## src/rtl/data_bus_queue_pkg.sv

```systemverilog
// data_bus_pkg -- shared definitions for the data bus queue.
//   DATA_W_DEF / DEPTH_DEF : default data width and queue depth
//   cnt_w()                : width of an occupancy counter able to hold 0..depth
//   err_t                  : sticky error flag pair (overrun, underrun)
package data_bus_pkg;

    localparam int DATA_W_DEF = 8;
    localparam int DEPTH_DEF  = 4;

    // A queue of `depth` entries needs one extra bit to represent "full".
    function automatic int cnt_w(input int depth);
        return $clog2(depth) + 1;
    endfunction

    typedef struct packed {
        logic overrun;
        logic underrun;
    } err_t;

endpackage

```

## src/rtl/data_bus_queue_if.sv

```systemverilog
// data_bus_queue_if -- core-side handshakes plus external bus signals of the
// data bus queue.
//   slave  : the queue itself (receives bus/core requests, drives status)
//   master : the environment (CPU bus, core, pads)
// Signals: be, phi2, rwb, data_in, data_out, data_oe, wr_valid/wr_ready/wr_data,
//          rd_valid/rd_ready/rd_data, wr_count, rd_count, overrun, underrun, clr_err
interface data_bus_queue_if
    import data_bus_pkg::*;
#(
    parameter int DATA_W = DATA_W_DEF,
    parameter int DEPTH  = DEPTH_DEF
);
    localparam int CW = cnt_w(DEPTH);

    logic              be;
    logic              phi2;
    logic              rwb;
    logic [DATA_W-1:0] data_in;
    logic [DATA_W-1:0] data_out;
    logic              data_oe;
    logic              wr_valid;
    logic              wr_ready;
    logic [DATA_W-1:0] wr_data;
    logic              rd_valid;
    logic              rd_ready;
    logic [DATA_W-1:0] rd_data;
    logic [CW-1:0]     wr_count;
    logic [CW-1:0]     rd_count;
    logic              overrun;
    logic              underrun;
    logic              clr_err;

    modport slave (
        input  be, phi2, rwb, data_in, wr_valid, wr_data, rd_ready, clr_err,
        output data_out, data_oe, wr_ready, rd_valid, rd_data,
               wr_count, rd_count, overrun, underrun
    );

    modport master (
        output be, phi2, rwb, data_in, wr_valid, wr_data, rd_ready, clr_err,
        input  data_out, data_oe, wr_ready, rd_valid, rd_data,
               wr_count, rd_count, overrun, underrun
    );

endinterface

```

## src/rtl/data_bus_queue_sync_fifo.sv

```systemverilog
// sync_fifo -- first-word fall-through queue of DEPTH entries.
//   clk, rst      : clock, asynchronous active-high reset
//   push, din     : enqueue request (ignored while full)
//   pop           : dequeue request (ignored while empty)
//   head          : current head entry, valid whenever !empty
//   count         : occupancy 0..DEPTH
//   full, empty   : derived from the registered count
module sync_fifo
    import data_bus_pkg::*;
#(
    parameter int DATA_W = DATA_W_DEF,
    parameter int DEPTH  = DEPTH_DEF
) (
    input  logic                      clk,
    input  logic                      rst,
    input  logic                      push,
    input  logic [DATA_W-1:0]         din,
    input  logic                      pop,
    output logic [DATA_W-1:0]         head,
    output logic [cnt_w(DEPTH)-1:0]   count,
    output logic                      full,
    output logic                      empty
);
    localparam int AW = $clog2(DEPTH);
    localparam int CW = cnt_w(DEPTH);

    logic [DATA_W-1:0] mem_q [DEPTH];
    logic [AW-1:0]     wr_ptr_q, wr_ptr_d;
    logic [AW-1:0]     rd_ptr_q, rd_ptr_d;
    logic [CW-1:0]     count_q, count_d;
    logic              do_push;
    logic              do_pop;

    assign full    = (count_q == CW'(DEPTH));
    assign empty   = (count_q == '0);
    assign do_push = push & ~full;
    assign do_pop  = pop & ~empty;
    assign count   = count_q;
    // Asynchronous read gives the zero-latency head the core side relies on.
    assign head    = mem_q[rd_ptr_q];

    // Pointers are exactly AW bits wide, so wrap modulo DEPTH is implicit.
    always_comb begin
        wr_ptr_d = wr_ptr_q;
        rd_ptr_d = rd_ptr_q;
        count_d  = count_q;
        if (do_push) begin
            wr_ptr_d = wr_ptr_q + AW'(1);
        end
        if (do_pop) begin
            rd_ptr_d = rd_ptr_q + AW'(1);
        end
        case ({do_push, do_pop})
            2'b10:   count_d = count_q + CW'(1);
            2'b01:   count_d = count_q - CW'(1);
            default: count_d = count_q;
        endcase
    end

    always_ff @(posedge clk or posedge rst) begin
        if (rst) begin
            wr_ptr_q <= '0;
            rd_ptr_q <= '0;
            count_q  <= '0;
        end else begin
            wr_ptr_q <= wr_ptr_d;
            rd_ptr_q <= rd_ptr_d;
            count_q  <= count_d;
        end
    end

    // Storage is not reset; pointers/count define which entries are live.
    always_ff @(posedge clk) begin
        if (do_push) begin
            mem_q[wr_ptr_q] <= din;
        end
    end

endmodule

```

## src/rtl/data_bus_queue.sv

```systemverilog
// data_bus_queue -- decouples a core from a phi2-timed external data bus with
// a write queue (core -> bus) and a read queue (bus -> core).
//   fclk  : system clock (phi2 is synchronous to it)
//   reset : asynchronous active-high reset
//   bus   : data_bus_queue_if.slave carrying the bus, handshakes, counts, flags
// A bus cycle ends on the falling edge of phi2. At that point a write cycle
// pops the write queue and a read cycle captures data_in into the read queue.
module data_bus_queue
    import data_bus_pkg::*;
#(
    parameter int DATA_W = DATA_W_DEF,
    parameter int DEPTH  = DEPTH_DEF
) (
    input  logic                fclk,
    input  logic                reset,
    data_bus_queue_if.slave     bus
);
    localparam int CW = cnt_w(DEPTH);

    logic              phi2_q;
    logic              cyc_end;
    logic              wr_cyc_end;
    logic              rd_cyc_end;
    logic [DATA_W-1:0] last_pop_q, last_pop_d;
    err_t              err_q, err_d;

    logic              wq_push, wq_pop, wq_full, wq_empty;
    logic [DATA_W-1:0] wq_head;
    logic [CW-1:0]     wq_count;
    logic              rq_push, rq_pop, rq_full, rq_empty;
    logic [DATA_W-1:0] rq_head;
    logic [CW-1:0]     rq_count;
    logic              underrun_ev;
    logic              overrun_ev;

    // ---- phi2 falling-edge detect ----
    assign cyc_end    = phi2_q & ~bus.phi2;
    assign wr_cyc_end = cyc_end & bus.be & ~bus.rwb;
    assign rd_cyc_end = cyc_end & bus.be & bus.rwb;

    // ---- bus steering ----
    assign wq_push     = bus.wr_valid & ~wq_full;
    assign wq_pop      = wr_cyc_end & ~wq_empty;
    assign underrun_ev = wr_cyc_end & wq_empty;

    // Full is judged on the registered count, so a same-cycle core pop does
    // not make room for the capture.
    assign rq_push     = rd_cyc_end & ~rq_full;
    assign overrun_ev  = rd_cyc_end & rq_full;
    assign rq_pop      = bus.rd_ready & ~rq_empty;

    assign bus.wr_ready = ~wq_full;
    assign bus.rd_valid = ~rq_empty;
    assign bus.rd_data  = rq_head;
    assign bus.wr_count = wq_count;
    assign bus.rd_count = rq_count;
    assign bus.data_oe  = bus.be & ~bus.rwb & bus.phi2;

    // An empty write queue keeps driving the last value that left it.
    always_comb begin
        bus.data_out = '0;
        if (bus.data_oe) begin
            bus.data_out = wq_empty ? last_pop_q : wq_head;
        end
    end

    // ---- flags and last-popped value ----
    always_comb begin
        last_pop_d = last_pop_q;
        err_d      = err_q;
        if (wq_pop) begin
            last_pop_d = wq_head;
        end
        if (bus.clr_err) begin
            err_d = '0;
        end
        // Set events are applied after the clear so they take priority.
        if (underrun_ev) begin
            err_d.underrun = 1'b1;
        end
        if (overrun_ev) begin
            err_d.overrun = 1'b1;
        end
    end

    assign bus.overrun  = err_q.overrun;
    assign bus.underrun = err_q.underrun;

    always_ff @(posedge fclk or posedge reset) begin
        if (reset) begin
            phi2_q     <= 1'b0;
            last_pop_q <= '0;
            err_q      <= '0;
        end else begin
            phi2_q     <= bus.phi2;
            last_pop_q <= last_pop_d;
            err_q      <= err_d;
        end
    end

    // ---- queues ----
    sync_fifo #(.DATA_W(DATA_W), .DEPTH(DEPTH)) u_wr_fifo (
        .clk   (fclk),
        .rst   (reset),
        .push  (wq_push),
        .din   (bus.wr_data),
        .pop   (wq_pop),
        .head  (wq_head),
        .count (wq_count),
        .full  (wq_full),
        .empty (wq_empty)
    );

    sync_fifo #(.DATA_W(DATA_W), .DEPTH(DEPTH)) u_rd_fifo (
        .clk   (fclk),
        .rst   (reset),
        .push  (rq_push),
        .din   (bus.data_in),
        .pop   (rq_pop),
        .head  (rq_head),
        .count (rq_count),
        .full  (rq_full),
        .empty (rq_empty)
    );

endmodule

```

## src/flat_wrapper.sv

```systemverilog
// flat-port wrapper written by rule: the top's interface ports become plain ports
module data_bus_queue_flat import data_bus_pkg::*;
#(
    parameter int DATA_W = DATA_W_DEF,
    parameter int DEPTH  = DEPTH_DEF
)
  (fclk, reset, bus_be, bus_phi2, bus_rwb, bus_data_in, bus_wr_valid, bus_wr_data, bus_rd_ready, bus_clr_err, bus_data_out, bus_data_oe, bus_wr_ready, bus_rd_valid, bus_rd_data, bus_wr_count, bus_rd_count, bus_overrun, bus_underrun);
  data_bus_queue_if #(.DATA_W(DATA_W), .DEPTH(DEPTH)) bus_i ();
  input  logic fclk;
  input  logic reset;
  input wire logic [$bits(bus_i.be)-1:0] bus_be;
  input wire logic [$bits(bus_i.phi2)-1:0] bus_phi2;
  input wire logic [$bits(bus_i.rwb)-1:0] bus_rwb;
  input wire logic [$bits(bus_i.data_in)-1:0] bus_data_in;
  input wire logic [$bits(bus_i.wr_valid)-1:0] bus_wr_valid;
  input wire logic [$bits(bus_i.wr_data)-1:0] bus_wr_data;
  input wire logic [$bits(bus_i.rd_ready)-1:0] bus_rd_ready;
  input wire logic [$bits(bus_i.clr_err)-1:0] bus_clr_err;
  output wire logic [$bits(bus_i.data_out)-1:0] bus_data_out;
  output wire logic [$bits(bus_i.data_oe)-1:0] bus_data_oe;
  output wire logic [$bits(bus_i.wr_ready)-1:0] bus_wr_ready;
  output wire logic [$bits(bus_i.rd_valid)-1:0] bus_rd_valid;
  output wire logic [$bits(bus_i.rd_data)-1:0] bus_rd_data;
  output wire logic [$bits(bus_i.wr_count)-1:0] bus_wr_count;
  output wire logic [$bits(bus_i.rd_count)-1:0] bus_rd_count;
  output wire logic [$bits(bus_i.overrun)-1:0] bus_overrun;
  output wire logic [$bits(bus_i.underrun)-1:0] bus_underrun;
  assign bus_i.be = bus_be;
  assign bus_i.phi2 = bus_phi2;
  assign bus_i.rwb = bus_rwb;
  assign bus_i.data_in = bus_data_in;
  assign bus_i.wr_valid = bus_wr_valid;
  assign bus_i.wr_data = bus_wr_data;
  assign bus_i.rd_ready = bus_rd_ready;
  assign bus_i.clr_err = bus_clr_err;
  assign bus_data_out = bus_i.data_out;
  assign bus_data_oe = bus_i.data_oe;
  assign bus_wr_ready = bus_i.wr_ready;
  assign bus_rd_valid = bus_i.rd_valid;
  assign bus_rd_data = bus_i.rd_data;
  assign bus_wr_count = bus_i.wr_count;
  assign bus_rd_count = bus_i.rd_count;
  assign bus_overrun = bus_i.overrun;
  assign bus_underrun = bus_i.underrun;
  data_bus_queue #(.DATA_W(DATA_W), .DEPTH(DEPTH)) u_core (.fclk(fclk), .reset(reset), .bus(bus_i));
endmodule
```

## config.mk

```make
export PLATFORM = ihp-sg13g2
export DESIGN_NAME = data_bus_queue_flat
export DESIGN_NICKNAME = d
export VERILOG_FILES = /design/src/rtl/data_bus_queue_pkg.sv /design/src/rtl/data_bus_queue_if.sv /design/src/rtl/data_bus_queue_sync_fifo.sv /design/src/rtl/data_bus_queue.sv /design/src/flat_wrapper.sv
export SDC_FILE = /design/constraint.sdc
export NUM_CORES = 1
export LEC_CHECK = 0
export ABC_AREA = 1
export BUFFER_PORTS_ARGS = -buffer_cell sg13g2_buf_4
export CELL_PAD_IN_SITES_DETAIL_PLACEMENT = 0
export CELL_PAD_IN_SITES_GLOBAL_PLACEMENT = 1
export CORE_MARGIN = 25
export CORE_UTILIZATION = 50
export CTS_CLUSTER_SIZE = 5
export DETAILED_ROUTE_END_ITERATION = 8
export PLACE_DENSITY = 0.95
export SLEW_MARGIN = 25
export SYNTH_ARGS = -nofsm -noshare
export SYNTH_HDL_FRONTEND = slang
export SYNTH_HIERARCHICAL = 1
export SYNTH_SLANG_ARGS = --single-unit
```

## constraint.sdc

```tcl
create_clock -name fclk -period 3.8 [get_ports fclk]
set_clock_uncertainty 0.2 [all_clocks]
set_input_delay 0.38 -clock fclk [delete_from_list [all_inputs] [get_ports fclk]]
set_output_delay 0.38 -clock fclk [all_outputs]
set_load 0.005 [all_outputs]
```

==> impl_metrics.toml, run 1 <==
[logic_synthesis]
ys_ff_latch = 89
yosys.area.top_type_share = 0.554
yosysMostFrequentCell = "nand2_1"
yosysWarnings = 6
seq_area_frac_synth = 0.554
ys.flop_type = "dfrbpq_1"
synth_compound_area_frac = 0.149
yosys-top-cells-count = "nand2_1 (145), dfrbpq_1 (89), o21ai_1 (66), inv_1 (50), a21oi_1 (44)"
synth_top_cell_by_area = "dfrbpq_1"
yosysUniqueCellTypes = 23
synthMuxAreaShare = 0.00461
synth_area_leaders = "dfrbpq_1 (55%), nand2_1 (13%), o21ai_1 (7.6%)"
synth_cells = 494
yosys.area_share.simple = 0.187
syn-cell-area_um2 = 7870
synth_comb_area_leader = "simple AND/OR/NAND/NOR gates"
postSynthAreaPerCell_um2 = 15.9
synth_xor_area_frac = 0.0221

[setup_path]
critical_path_class = "flop to output port"
reg2reg_depth = 10
worst-path-max-fanout = 8
startpoint_type = "flop"
cp.arrival_ns = 1.50
end_kind = "output port"
crit_required_ns = 3.22

[sta]
drv_fanout = 1
finalHoldViolCount = 0
tightest_slew_ns = 0.230
setup_viol_count_final = 0
rsz0062_at_grt = "no"
fmax_mhz = 482
tns_ns = 0
post-route-period-util = 0.546
max-slew-margin-rel = 0.908
maxSlewViolCount = 0
hold_slack_ns = 0.0474
post-route-min-period_ns = 2.08

[clocking]
numCtsBuffers = 17
cts_tree = "built"
hold_buffers = 2
cts_max_level = 4
cts_resized = 0
insertion_delay_ns = 0.34
cts_buffer_depth = 2
cts.root.buffer_cell = "buf_4"
cts_sinks = 89
clkTransAtPathRegs_ns = 0.03
post-cts-setup-buffers = 0

[finish]
regArea_um2 = 4360
final.fill_count = 797
layout-drive-gt1-share = 0.128
n_antenna_cell = 0
nNetsFinal = 662
syn_to_final_growth_pct = 19.5
fin_area_um2 = 9400
multi_input_comb_area_um2 = 2850

[power]
power_leakage_nw = 407
peakVddDrop_mv = 4.35
cellPowerDensity_nw_per_um2 = 366

[floorplan]
rows = 32
die_area_um2 = 30800
start_util = 0.521
die_x_um = 175
taps = 0
ios = 51
core_area_um2 = 15100
die_h_um = 175

[drt]
ant_nets = 0
drt_first_pass_iters = 4
routed-via-count = 3410
wl_um = 13400
vias_per_cell = 5.30
drt-wirelength-per-cell_um = 20.8
drc = 0
drtIter0Drc = 162

[flow_run]
cap_violations = 0

[placed_design]
hpwl_um = 10700
portBuffers = 50
place.gp.congestion = 0.502
dpl_cell_area_um2 = 8940

[grt]
grt_pass1_vias = 3764
top_usage_layer = "Metal2"
use_metal3 = 0.0974
grtUsagemetal2 = 0.154
use_metal4 = 0
grt_pass1_wl_um = 22000
antenna_found_initial = 0
grt_max_degree = 17
grt-ovfl-total = 0
track_usage = 0.0613

[worst_hold_path]
hold_path.class = "input pin to flop"
hold_path_depth = 3

[outcome]
violations = "fanout limit"
outcome = "finished, violations left"
-- layout make-up --
type,instances,area share
clock buffers,17,0.0417
clock inverters,7,0.00405
inverters,51,0.0301
multi-input cells,328,0.303
flip-flops and latches,89,0.464
tie cells,64,0.0494
repair buffers,87,0.108
-- registers in the layout (all words and copies together) (netlist names), 2 cells and up --
name,count
u_core/last_pop_q,8
u_core/u_rd_fifo/count,3
u_core/u_rd_fifo/mem_q,32
u_core/u_rd_fifo/rd_ptr_q,2
u_core/u_rd_fifo/wr_ptr_q,2
u_core/u_wr_fifo/count,3
u_core/u_wr_fifo/mem_q,32
u_core/u_wr_fifo/rd_ptr_q,2
u_core/u_wr_fifo/wr_ptr_q,2
-- path summary, 6_finish.rpt --
kind                                         startpoint                           end  slack [ns]
max                           u_core/u_wr_fifo/count[0]               bus_data_out[1]        1.72
min                                             bus_rwb            u_core/bus.overrun        0.05
max reg2reg                   u_core/u_wr_fifo/count[0]  u_core/u_wr_fifo/mem_q[2][5]        1.99
min reg2reg                u_core/u_rd_fifo/wr_ptr_q[0]  u_core/u_rd_fifo/wr_ptr_q[0]        0.08
max in group asynchronous                         reset          u_core/last_pop_q[6]        2.97
min in group asynchronous                         reset          u_core/last_pop_q[3]        0.18
-- per-stage QoR --
step                total power (W)   util  std cells  setup slack, ns
floorplan                   0.00257      -        556             2.34
global placement            0.00286  0.592        617             1.96
detailed placement          0.00291  0.592        617             1.94
CTS                         0.00347  0.623        643             1.71
global route                0.00365  0.623        643             1.58
finish                      0.00344  0.623        643             1.72
-- where the power goes --
| group | total, W | switching [W] | internal [W] |
|---|---|---|---|
| clock network | 0.000554 | 0.000231 | 0.000323 |
| logic | 0.000891 | 0.000503 | 0.000388 |
| registers | 0.00200 | 0.000162 | 0.00183 |
| total | 0.00344 | 0.000896 | 0.00255 |
-- critical path: stages (launching register included) --
cell,delay [ns]
dfrbpq_1,0.24
nor2_2,0.10
nand2_1,0.06
inv_1,0.12
inv_4,0.07
buf_1,0.13
buf_1,0.14
nand2_1,0.08
a21oi_1,0.10
buf_4,0.12
-- routing by layer --
layer   vias to the layer above  wire length (um)
Metal3                       29              5920
Metal4                        0                66
Metal2                     1477              7420
Metal1                     1904                 -
Metal5                        -                 0
-- cells in the final DEF, fill, tap and decap left out, drive strengths merged, types with 9 or more instances in the layout --
cell / synthesis / routed
dfrbpq: 89 / 89
xnor2: 12 / 12
a22oi: 16 / 16
nand2: 154 / 154
tiehi: 2 / 64
a21oi: 44 / 44
o21ai: 66 / 66
inv: 51 / 58
nor2: 9 / 9
buf: 24 / 102
nand3: 17 / 17
-- logic make-up after synthesis --
logic type / Yosys count
compound gates: 126
mux: 2
simple gates: 188
buf+inv: 75
flops: 89
xor+xnor: 12
other cells: 2
Note: power is estimated with default switching activity, not from simulation.
==> inputs of run 2 (changes only) <==
--- a/config.mk
+++ b/config.mk
@@ -10,10 +10,10 @@
 export CELL_PAD_IN_SITES_DETAIL_PLACEMENT = 0
 export CELL_PAD_IN_SITES_GLOBAL_PLACEMENT = 1
 export CORE_MARGIN = 25
-export CORE_UTILIZATION = 50
+export CORE_UTILIZATION = 42
 export CTS_CLUSTER_SIZE = 5
 export DETAILED_ROUTE_END_ITERATION = 8
-export PLACE_DENSITY = 0.95
+export PLACE_DENSITY = 0.87
 export SLEW_MARGIN = 25
 export SYNTH_ARGS = -nofsm -noshare
 export SYNTH_HDL_FRONTEND = slang
==> constraint.sdc (replaced) <==
create_clock -name fclk -period 1.8 [get_ports fclk]
set_clock_uncertainty 0.2 [all_clocks]
set_input_delay 0.18 -clock fclk [delete_from_list [all_inputs] [get_ports fclk]]
set_output_delay 0.18 -clock fclk [all_outputs]
set_load 0.005 [all_outputs]
==> impl_metrics.toml, run 2 (same netlist as run 1, synthesis figures left out) <==
[setup_path]
worst-path-max-fanout = 8
crit_start = "u_core/u_wr_fifo/rd_ptr_q[1]"
worstReg2RegStart = "u_core/u_wr_fifo/count[0]"
cp.arrival_ns = 1.29
critical_path_class = "flop to output port"
end_kind = "output port"
crit_required_ns = 1.42
startpoint_type = "flop"

[finish]
top_regs = "u_core/u_rd_fifo/mem_q: 32 flops, u_core/u_wr_fifo/mem_q: 32 flops, u_core/last_pop_q: 8 flops"
layout.cells.non_filler = 671
final_common_cell = "nand2_1"
layout_common_cells = "nand2_1 (145), dfrbpq_1 (88), o21ai_1 (66)"
multi_input_comb_area_um2 = 2870
nNetsFinal = 690
layout-drive-gt1-share = 0.139
final.fill_count = 1011
regArea_um2 = 4360
n_antenna_cell = 0
syn_to_final_growth_pct = 25.3

[drt]
drt_first_pass_iters = 5
vias_per_cell = 5.38
wl_um = 14300
drtIter0Drc = 116
routed-via-count = 3610
drc = 0
drt-wirelength-per-cell_um = 21.2
ant_nets = 0

[clocking]
cts.root.buffer_cell = "buf_4"
cts_sinks = 89
cts_max_level = 4
insertion_delay_ns = 0.33
clkTransAtPathRegs_ns = 0.03
cts_tree = "built"
numCtsBuffers = 17
cts_buffer_depth = 2

[floorplan]
ios = 51
start_util = 0.436
die_area_um2 = 34900
rows = 35
die_h_um = 187
die_x_um = 187
taps = 0
core_area_um2 = 18000

[sta]
drv_fanout = 1
finalHoldViolCount = 0
rsz0062_at_grt = "no"
tightest_slew_ns = 0.288
post-route-min-period_ns = 1.67
setup_ws_ns = 0.135
max-slew-margin-rel = 0.885
fmax_mhz = 600
post-route-period-util = 0.925
maxSlewViolCount = 0
tns_ns = 0
setup_viol_count_final = 0

[grt]
grt_pass1_vias = 3779
grt_max_degree = 17
track_usage = 0.0565
grt_pass1_wl_um = 22600
grt-ovfl-total = 0
antenna_found_initial = 0

[power]
power_switching_share = 0.263
power_w = 0.00737
p_switching_w = 0.00194
p_comb_frac = 0.267
cellPowerDensity_nw_per_um2 = 747
p_seq_frac = 0.573
clkPwrFrac = 0.160
peakVddDrop_mv = 31.1
p_int_w = 0.00543
power_leakage_nw = 568

[worst_hold_path]
hold_path.class = "flop to flop"
min_from = "u_core/u_wr_fifo/wr_ptr_q[0]"

[placed_design]
place.gp.congestion = 0.478
hpwl_um = 10900
portBuffers = 50
post-place-ws_ns = 0.0861
place_inst = 619

[outcome]
violations = "fanout limit"
outcome = "finished, violations left"

[flow_run]
cap_violations = 0
run 2: changes by cell type in the layout (fill, tap and decap cells not counted), sizes merged:
cell / change
dlygate4sd3: +23
buf: +5
run 2: worst max-delay path: stages (launching register included):
cell	delay [ns]
dfrbpq_1	0.19
buf_1	0.19
a21oi_1	0.08
a22oi_1	0.17
nand2_1	0.10
a21oi_1	0.11
buf_4	0.12
run 2: what timing repair did:
item / CTS / global route
hold buffers: 25 / 0
setup buffers: 0 / 3
hold endpoints to repair: 75 / 0
pin swaps: 0 / 2
gates resized for setup: 1 / 11
endpoints found under the setup margin: 4 / 29
run 2: per-layer routing:
layer,wire length (um),global-route usage,up-vias
Metal1,-,-,1960
Metal2,7480,0.135,1627
Metal3,6670,0.0950,23
Metal4,107,0,0
Metal5,0,0,-
run 2: cell type report:
type,count,share of cell area
Clock buffer,17,0.0397
Clock inverter,7,0.00386
Inverter,51,0.0294
Multi-Input combinational cell,328,0.291
Sequential cell,89,0.442
Tie cell,64,0.0471
Timing Repair Buffer,115,0.147
run 2: path summary, 6_finish.rpt:
kind | endpoint | slack (ns) | depth (start not counted)
max | bus_data_out[2] | 0.13 | 6
min | u_core/u_wr_fifo/wr_ptr_q[0] | 0.09 | 1
max reg2reg | u_core/u_wr_fifo/mem_q[2][6] | 0.18 | 9
min reg2reg | u_core/u_wr_fifo/wr_ptr_q[0] | 0.09 | 1
max in group asynchronous | u_core/last_pop_q[2] | 0.80 | 4
min in group asynchronous | u_core/bus.overrun | 0.29 | 3
run 2: metrics by stage:
stage / utilization / instance area, um^2 / hold slack, ns
after floorplan: - / 8320 / 0.0122
after global placement: 0.497 / 8960 / 0.0710
after detailed placement: 0.497 / 8960 / 0.0753
after CTS: 0.543 / 9800 / 0.0888
after global routing: 0.547 / 9860 / 0.100
final: 0.547 / 9860 / 0.0855
run 2: power by group through the flow:
| stage | Sequential, W | Clock, W | Combinational [W] |
|---|---|---|---|
| finish | 0.00422 | 0.00118 | 0.00197 |
| global route | 0.00429 | 0.00128 | 0.00223 |
| CTS | 0.00422 | 0.00120 | 0.00197 |
| detailed placement | 0.00424 | 0 | 0.00192 |
| global placement | 0.00422 | 0 | 0.00185 |
| floorplan | 0.00412 | 0 | 0.00131 |
==> inputs of run 3 (changes only) <==
--- a/config.mk
+++ b/config.mk
@@ -6,14 +6,15 @@
 export NUM_CORES = 1
 export LEC_CHECK = 0
 export ABC_AREA = 1
-export BUFFER_PORTS_ARGS = -buffer_cell sg13g2_buf_4
 export CELL_PAD_IN_SITES_DETAIL_PLACEMENT = 0
 export CELL_PAD_IN_SITES_GLOBAL_PLACEMENT = 1
 export CORE_MARGIN = 25
-export CORE_UTILIZATION = 42
+export CORE_UTILIZATION = 45
 export CTS_CLUSTER_SIZE = 5
 export DETAILED_ROUTE_END_ITERATION = 8
+export DONT_BUFFER_PORTS = 1
 export PLACE_DENSITY = 0.87
+export SETUP_SLACK_MARGIN = 0.5
 export SLEW_MARGIN = 25
 export SYNTH_ARGS = -nofsm -noshare
 export SYNTH_HDL_FRONTEND = slang
==> impl_metrics.toml, run 3 (same netlist as run 1, synthesis figures left out) <==
[outcome]
outcome = "finished, violations left"
violations = "hold timing, fanout limit"

[finish]
fin_area_um2 = 10800
layout_common_cells = "nand2_1 (115), dfrbpq_1 (81), buf_1 (73)"
regArea_um2 = 4370
fin_util = 0.640
syn_to_final_growth_pct = 37.6
final_common_cell = "nand2_1"
final.fill_count = 793
n_antenna_cell = 0
multi_input_comb_area_um2 = 3150
nNetsFinal = 719
top_regs = "u_core/u_rd_fifo/mem_q: 32 flops, u_core/u_wr_fifo/mem_q: 32 flops, u_core/last_pop_q: 8 flops"
layout-drive-gt1-share = 0.247

[grt]
grt_pass1_wl_um = 24400
track_usage = 0.0631
antenna_found_initial = 0
grt_max_degree = 17
grt_pass1_vias = 3866
grt-ovfl-total = 0

[setup_path]
critical_path_class = "flop to flop"
cp_common_cell = "buf_1"
end_kind = "flop"
startpoint_type = "flop"
crit_required_ns = 1.82
crit_chain = "inv_4 > buf_1 > nand2_2 > a22oi_1 > buf_1 > buf_1 > buf_1 > buf_1 > buf_1 > buf_1 > buf_1 > nand3_1 > nand2_1"
critical_path_buf_inv_count = 9
slowest_delay_ns = 0.23
cp.arrival_ns = 1.55
worst-path-max-fanout = 5
slowest_stage = "dfrbpq_2"
crit_family = "buffers and inverters"

[clocking]
cts_tree = "built"
cts_max_level = 4
cts.root.buffer_cell = "buf_4"
cts_sinks = 89
numCtsBuffers = 17
cts_buffer_depth = 2
clkTransAtPathRegs_ns = 0.03
insertion_delay_ns = 0.33

[placed_design]
place.gp.congestion = 0.518
dpl_cell_area_um2 = 8290
portBuffers = 0
hpwl_um = 10700

[sta]
post-route-period-util = 0.849
setup_viol_count_final = 0
fmax_mhz = 654
hold_slack_ns = -0.00897
maxSlewViolCount = 0
finalHoldViolCount = 1
tns_ns = 0
post-route-min-period_ns = 1.53
drv_fanout = 1
tightest_slew_ns = 0.253
max-slew-margin-rel = 0.899
rsz0062_at_grt = "yes"

[floorplan]
die_h_um = 182
start_util = 0.465
rows = 34
core_area_um2 = 16900
die_area_um2 = 33200
taps = 0
ios = 51
die_x_um = 182

[worst_hold_path]
hold_path.class = "input pin to flop"

[drt]
vias_per_cell = 5.51
drc = 0
drt_first_pass_iters = 4
routed-via-count = 3903
ant_nets = 0
drtIter0Drc = 230
wl_um = 16000
drt-wirelength-per-cell_um = 22.5

[flow_run]
cap_violations = 0

[power]
peakVddDrop_mv = 31.9
power_leakage_nw = 469
cellPowerDensity_nw_per_um2 = 774
==> run 3: cell types whose count changed in the layout (fill, tap and decap cells not counted), sizes merged <==
cell and change:
dlygate4sd3 -2, dlygate4sd2 +2, buf +37
==> run 3: routing by layer <==
layer / routed length (um) / global-route usage / share of wire
Metal5: 0 / 0 / 0
Metal4: 414 / 0 / 0.026
Metal3: 6850 / 0.0986 / 0.43
Metal2: 8690 / 0.160 / 0.54
==> run 3: power breakdown <==
group	total, W	internal [W]	switching [W]
registers	0.00430	0.00389	0.000405
clock network	0.00125	0.000731	0.000518
logic	0.00283	0.00140	0.00142
total	0.00837	0.00603	0.00235
==> run 3: per-stage QoR <==
step	worst slack, ns	std cells	hold slack [ns]	power [W]
final	0.271	708	-0.00897	0.00837
after floorplan	0.494	556	0.0122	0.00547
after detailed placement	0.225	567	0.0147	0.00591
after global placement	0.261	567	0.0144	0.00583
after global routing	0.158	708	-0.00813	0.00884
after CTS	0.302	685	-0.0296	0.00788
==> run 3: worst min-delay path: cells and delay by family <==
kind | cells | cell delay [ns]
buffers and inverters | 1 | 0.07
AND/OR/NAND/NOR | 4 | 0.18
XOR/XNOR | 1 | 0.05
==> run 3: area by class of cell <==
type,instances,area share
timing repair buffer,144,0.186
sequential,89,0.404
tie,64,0.0429
multi-input combinational,328,0.291
inverter,51,0.0310
clock buffer,25,0.0416
clock inverter,7,0.00352
==> run 3: path summary, 6_finish.rpt <==
check,from,endpoint,slack [ns],depth (start not counted)
hold / removal,bus_be,u_core/u_rd_fifo/wr_ptr_q[1],-0.009,6
max in group asynchronous,reset,u_core/last_pop_q[6],0.77,3
min in group asynchronous,reset,u_core/bus.overrun,0.31,2
setup / recovery,u_core/u_wr_fifo/rd_ptr_q[0],u_core/last_pop_q[1],0.27,13
hold reg to reg,u_core/u_rd_fifo/mem_q[1][5],u_core/u_rd_fifo/mem_q[1][5],0.09,2
setup reg to reg,u_core/u_wr_fifo/rd_ptr_q[0],u_core/last_pop_q[1],0.27,13
==> run 3: timing repair <==
action                                 4_1_cts  5_1_grt
setup endpoints to repair                   84       97
endpoints found under the hold margin      102        2
hold buffers                                24        1
resized for setup                           91       87
pin swaps                                   36       53
setup buffers                               62       22
